$ cat config.mk
export PLATFORM = ihp-sg13g2
export DESIGN_NAME = ternary_lift
export DESIGN_NICKNAME = d
export VERILOG_FILES = /design/src/rtl/ternary_lift.sv
export SDC_FILE = /design/constraint.sdc
export NUM_CORES = 2
export LEC_CHECK = 0
export BUFFER_PORTS_ARGS = -buffer_cell sg13g2_buf_2
export CORE_MARGIN = 17
export CORE_UTILIZATION = 55
export CTS_CLUSTER_DIAMETER = 50
export CTS_CLUSTER_SIZE = 8
export DETAILED_ROUTE_END_ITERATION = 10
export HOLD_SLACK_MARGIN = 0.02
export PLACE_DENSITY = 0.78
export SETUP_SLACK_MARGIN = 0.1
export SLEW_MARGIN = 30
export SYNTH_ARGS = -nofsm -noshare
export SYNTH_HDL_FRONTEND = slang
export SYNTH_SLANG_ARGS = --single-unit
export TNS_END_PERCENT = 20
$ cat constraint.sdc
create_clock -name clk -period 3.12 [get_ports clk]
set_clock_uncertainty 0.15 [all_clocks]
set_input_delay 0.78 -clock clk [delete_from_list [all_inputs] [get_ports clk]]
set_output_delay 0.78 -clock clk [all_outputs]
set_load 0.01 [all_outputs]
$ cat src/rtl/ternary_lift.sv
// ternary_lift: lifts 700 packed two-bit mod-3 coefficients to Q_BITS-wide
// mod-q coefficients and streams them over valid/ready, then pads with zeros
// up to N coefficients so the multiplier sees a full polynomial.
// Optional feature macro: TERNARY_LIFT_CHK_EN (flags code 11 as illegal via err).
module ternary_lift #(
  parameter int Q_BITS = 13,
  parameter int N_TERN = 700,
  parameter int N      = 701
) (
  input  logic                clk,
  input  logic                rst,
  input  logic                start,
  input  logic [2*N_TERN:1]   tern_in,
  output logic [Q_BITS-1:0]   coef_out,
  output logic [9:0]          coef_idx,
  output logic                coef_valid,
  input  logic                coef_ready,
  output logic                done,
  output logic                busy,
  output logic                err
);

  typedef enum logic [1:0] {
    S_IDLE   = 2'd0,
    S_STREAM = 2'd1,
    S_PAD    = 2'd2,
    S_DONE   = 2'd3
  } state_t;

  localparam logic [9:0] LAST_TERN = 10'(N_TERN - 1);
  localparam logic [9:0] LAST_ALL  = 10'(N - 1);
  localparam bit         HAS_PAD   = (N > N_TERN);

  state_t              state, state_nxt;
  logic [2*N_TERN:1]   sreg;
  logic [9:0]          idx;
  logic                accept;
  logic                last_beat;
  logic                load;

  // Map one two-bit ternary code to its mod-q representative.
  function automatic logic [Q_BITS-1:0] lift(input logic [1:0] code);
    logic [Q_BITS-1:0] r;
    case (code)
      2'b00:   r = '0;
      2'b01:   r = Q_BITS'(1);
      2'b10:   r = '1;
`ifdef TERNARY_LIFT_CHK_EN
      default: r = '0;   // illegal code lifts to zero
`else
      default: r = '1;   // bit 1 dominates: treated as code 2
`endif
    endcase
    return r;
  endfunction

  // State register.
  // NOTE: sequential blocks use non-blocking (<=) so every flop samples pre-edge values.
  always_ff @(posedge clk) begin
    if (rst) state <= S_IDLE;
    else     state <= state_nxt;
  end

  // Next-state decode and handshake outputs, all derived from registered state.
  // NOTE: every output of this block gets a default first, so no latch is inferred.
  always_comb begin
    state_nxt  = state;
    coef_valid = 1'b0;
    coef_out   = '0;
    busy       = 1'b0;
    done       = 1'b0;
    load       = 1'b0;
    last_beat  = 1'b0;
    case (state)
      S_IDLE: begin
        if (start) begin
          load      = 1'b1;
          state_nxt = S_STREAM;
        end
      end
      S_STREAM: begin
        coef_valid = 1'b1;
        busy       = 1'b1;
        coef_out   = lift(sreg[2:1]);
        if (coef_ready && idx == LAST_TERN) begin
          last_beat = !HAS_PAD;
          state_nxt = HAS_PAD ? S_PAD : S_DONE;
        end
      end
      S_PAD: begin
        coef_valid = 1'b1;
        busy       = 1'b1;
        if (coef_ready && idx == LAST_ALL) begin
          last_beat = 1'b1;
          state_nxt = S_DONE;
        end
      end
      S_DONE: begin
        done      = 1'b1;
        state_nxt = S_IDLE;
      end
      default: state_nxt = S_IDLE;
    endcase
  end

  assign accept   = coef_valid & coef_ready;
  assign coef_idx = idx;

  // Coefficient shift register and beat counter; both hold while the consumer stalls.
  // NOTE: sreg is a plain register bank (not a RAM), so resetting it is legal and keeps
  // coef_out deterministic straight out of reset.
  always_ff @(posedge clk) begin
    if (rst) begin
      sreg <= '0;
      idx  <= '0;
    end else if (load) begin
      sreg <= tern_in;
      idx  <= '0;
    end else if (accept) begin
      if (state == S_STREAM) sreg <= {2'b00, sreg[2*N_TERN:3]};
      // Return to zero after the final beat so idx never passes N-1.
      if (last_beat) idx <= '0;
      else           idx <= idx + 10'd1;
    end
  end

`ifdef TERNARY_LIFT_CHK_EN
  // Sticky illegal-code flag: set on accepting a code-11 beat, cleared by start.
  always_ff @(posedge clk) begin
    if (rst)                                                   err <= 1'b0;
    else if (load)                                             err <= 1'b0;
    else if (accept && state == S_STREAM && sreg[2:1] == 2'b11) err <= 1'b1;
  end
`else
  assign err = 1'b0;
`endif

endmodule

==> reports/results.tsv <==
metric	value	unit
core_area	0.315	mm2
post-dp-hpwl	339	mm
worst_slew_pin_slew	0.458	ns
start_util	55.5	%
hold_end	sreg[1367]$_SDFFE_PP0P_	
outcome	finished with violations	
ios	1431	
end_kind	primary output	
clockBufferDepth	4	
grt_use_total	14.4	%
mostFrequentLayoutCells	buf_1 (1639), buf_2 (1497), nor2_1 (1412), dfrbpq_1 (1412), tiehi (1412)	
worstPathMaxFanout	8	
min_period	2.53	ns
cts_tree	done	
synth_cell_type_count	32	
path_clk_slew	0.02	ns
antenna_left	0	
ir_worst_vdd	10400	uV
drtIter0Drc	6653	
min_path_type	reg -> reg	
cts_hold_buf	0	
min_period_over_period	81.0	%
yosysWarnings	1	
critical_path.startpoint_type	flop	
p_leak	8.62	uW
cp.required	2.19	ns
wl_metal4	27.2	mm
critical_path_class	reg -> out	
die_w	598	um
hold_viol_final	0	
n_antenna_cell	0	
fmax	396	MHz
metal3_length	180	mm
cts_inserted_buffers	320	
fin_nets	14800	
die_area	0.358	mm2
num_vias	84400	
wl_metal2	209	mm
cap_violations	0	
cts-root-buf	buf_16	
die_h	598	um
routed_wl	419	mm
reg2reg_to	sreg[354]$_SDFFE_PP0P_	
grt_max_degree	17	
tapCellCount	0	
cts.sinks	1412	
rows	148	
max_stage_delay	0.25	ns
setup_ws	0.592	ns
critical_path_arrival	1.60	ns
gp_congestion	0.653	
via_per_inst	6.23	
io_buffers	1429	
cts-resized-gates	0	
syn_area	0.175	mm2
slowest_stage	dfrbpq_1	
drv_fanout	1	
area_delta_synth_final	14.4	%
rsz0062_at_grt	no	
grt_pass1_wl	616	mm
setup_viol	0	
fillCellCount	15300	
multi_input_comb_area	0.0767	mm2
drc	0	
regArea	0.0692	mm2
p_per_area	296	mW/mm2
ys_seq_area_share	39.5	%
antenna_found_initial	1	
relSlewSlack	81.7	%
layout-drive-gt1-share	24.9	%
worstHoldPathCells	2	
cts_setup_buffers	0	
violations	max-fanout violations	
finalMaxSlewViolations	0	
synth.avg_cell_area	18.1	um2
min_from	sreg[1367]$_SDFFE_PP0P_	
grt_pass1_vias	83300	
avgRoutedWirePerCell	30.9	um
pre_cts_ws	0.458	ns
synthCells	9647	
clk_latency	0.44	ns
path_cells	buf_1, nor2b_1, and2_1, buf_1, buf_2	
reg2reg_depth	10	
crit_top_cell	buf_1	
cts_max_level	6	
grt_overflow	0	
tns	0	ns
first_pass_iters	6	
final_common_cell	buf_1	
r2r_start	state[1]$_SDFFE_PP0P_	
synth_seq_cells	1412	
r2r_slack	0.80	ns
-- critical path, delay by kind of cell, from the launching register on --
family                 cells  cell delay [ns]
AND/OR/NAND/NOR            2             0.41
buffers and inverters      3             0.49
flip-flops                 1             0.25
-- Yosys cell counts (all sizes together) --
cell / count / area (um2)
tiehi: 1 / 7.26
nand3b: 1 / 12.7
dfrbpq: 1412 / 69200
buf: 1171 / 29000
a21o: 3 / 38.1
nor4: 5 / 54.4
nor3: 1401 / 22800
a22oi: 1 / 10.8
nor2: 1413 / 10300
nor2b: 3 / 30.8
xor2: 3 / 43.5
nand2b: 4 / 41.7
tielo: 1 / 7.26
and2: 2 / 18.1
nand4: 3 / 32.7
o21ai: 1400 / 12700
nand3: 1401 / 12700
xnor2: 8 / 116
nand2: 6 / 43.5
a21oi: 5 / 50.8
and3: 1399 / 17800
inv: 4 / 23.6
-- stage by stage --
| step | instances | util (%) | power [uW] | area (um2) | hold slack, ns |
|---|---|---|---|---|---|
| after floorplan | 11100 | - | 34200 | 185000 | 0.140 |
| after global placement | 13100 | 57.9 | 34100 | 182000 | 0.152 |
| after detailed placement | 13100 | 57.9 | 34400 | 182000 | 0.159 |
| after CTS | 13500 | 63.5 | 59100 | 200000 | 0.167 |
| after global routing | 13500 | 63.5 | 60800 | 200000 | 0.188 |
| final | 13500 | 63.5 | 59200 | 200000 | 0.175 |
-- cell families after synthesis --
group	synth area share [%]
flops	39.5
other cells	0.00830
simple gates	36.5
xor+xnor	0.0913
compound gates	7.32
buf+inv	16.6
-- flip-flops by register name, indices dropped and copies added (netlist names) --
signal    count
coef_idx     10
sreg       1400
state         2
-- per-layer routing --
metal / share of wire [%] / vias to the layer above / track usage [%]
Metal5: 0.36 / - / 0.127
Metal4: 6.5 / 89 / 1.45
Metal3: 43 / 3262 / 22.3
Metal2: 50 / 39600 / 35.0
Metal1: - / 41400 / -
-- where the power goes --
| part | internal, uW | total, uW | switching [uW] |
|---|---|---|---|
| logic | 2870 | 7060 | 4180 |
| clock network | 17600 | 24700 | 7180 |
| registers | 26800 | 27400 | 666 |
-- cell type report --
class                           instances  share of cell area (%)
Sequential cell                      1412                    34.6
Clock inverter                         94                   0.337
Clock buffer                          390                    8.49
Multi-Input combinational cell       7058                    38.3
Timing Repair Buffer                 3172                    13.1
Inverter                                4                  0.0118
Tie cell                             1413                    5.12
-- worst max path at each step --
stage,from,end,slack (ns),cells after the start
floorplan,coef_ready,sreg[1000]$_SDFFE_PP0P_,1.29,9
global placement,coef_ready,sreg[957]$_SDFFE_PP0P_,0.47,10
detailed placement,coef_ready,sreg[657]$_SDFFE_PP0P_,0.46,11
CTS,state[1]$_SDFFE_PP0P_,coef_out[3],0.46,5
global route,state[1]$_SDFFE_PP0P_,coef_out[3],0.35,5
finish,state[1]$_SDFFE_PP0P_,coef_out[3],0.59,5
No activity file was read; power rests on OpenSTA's default activity.
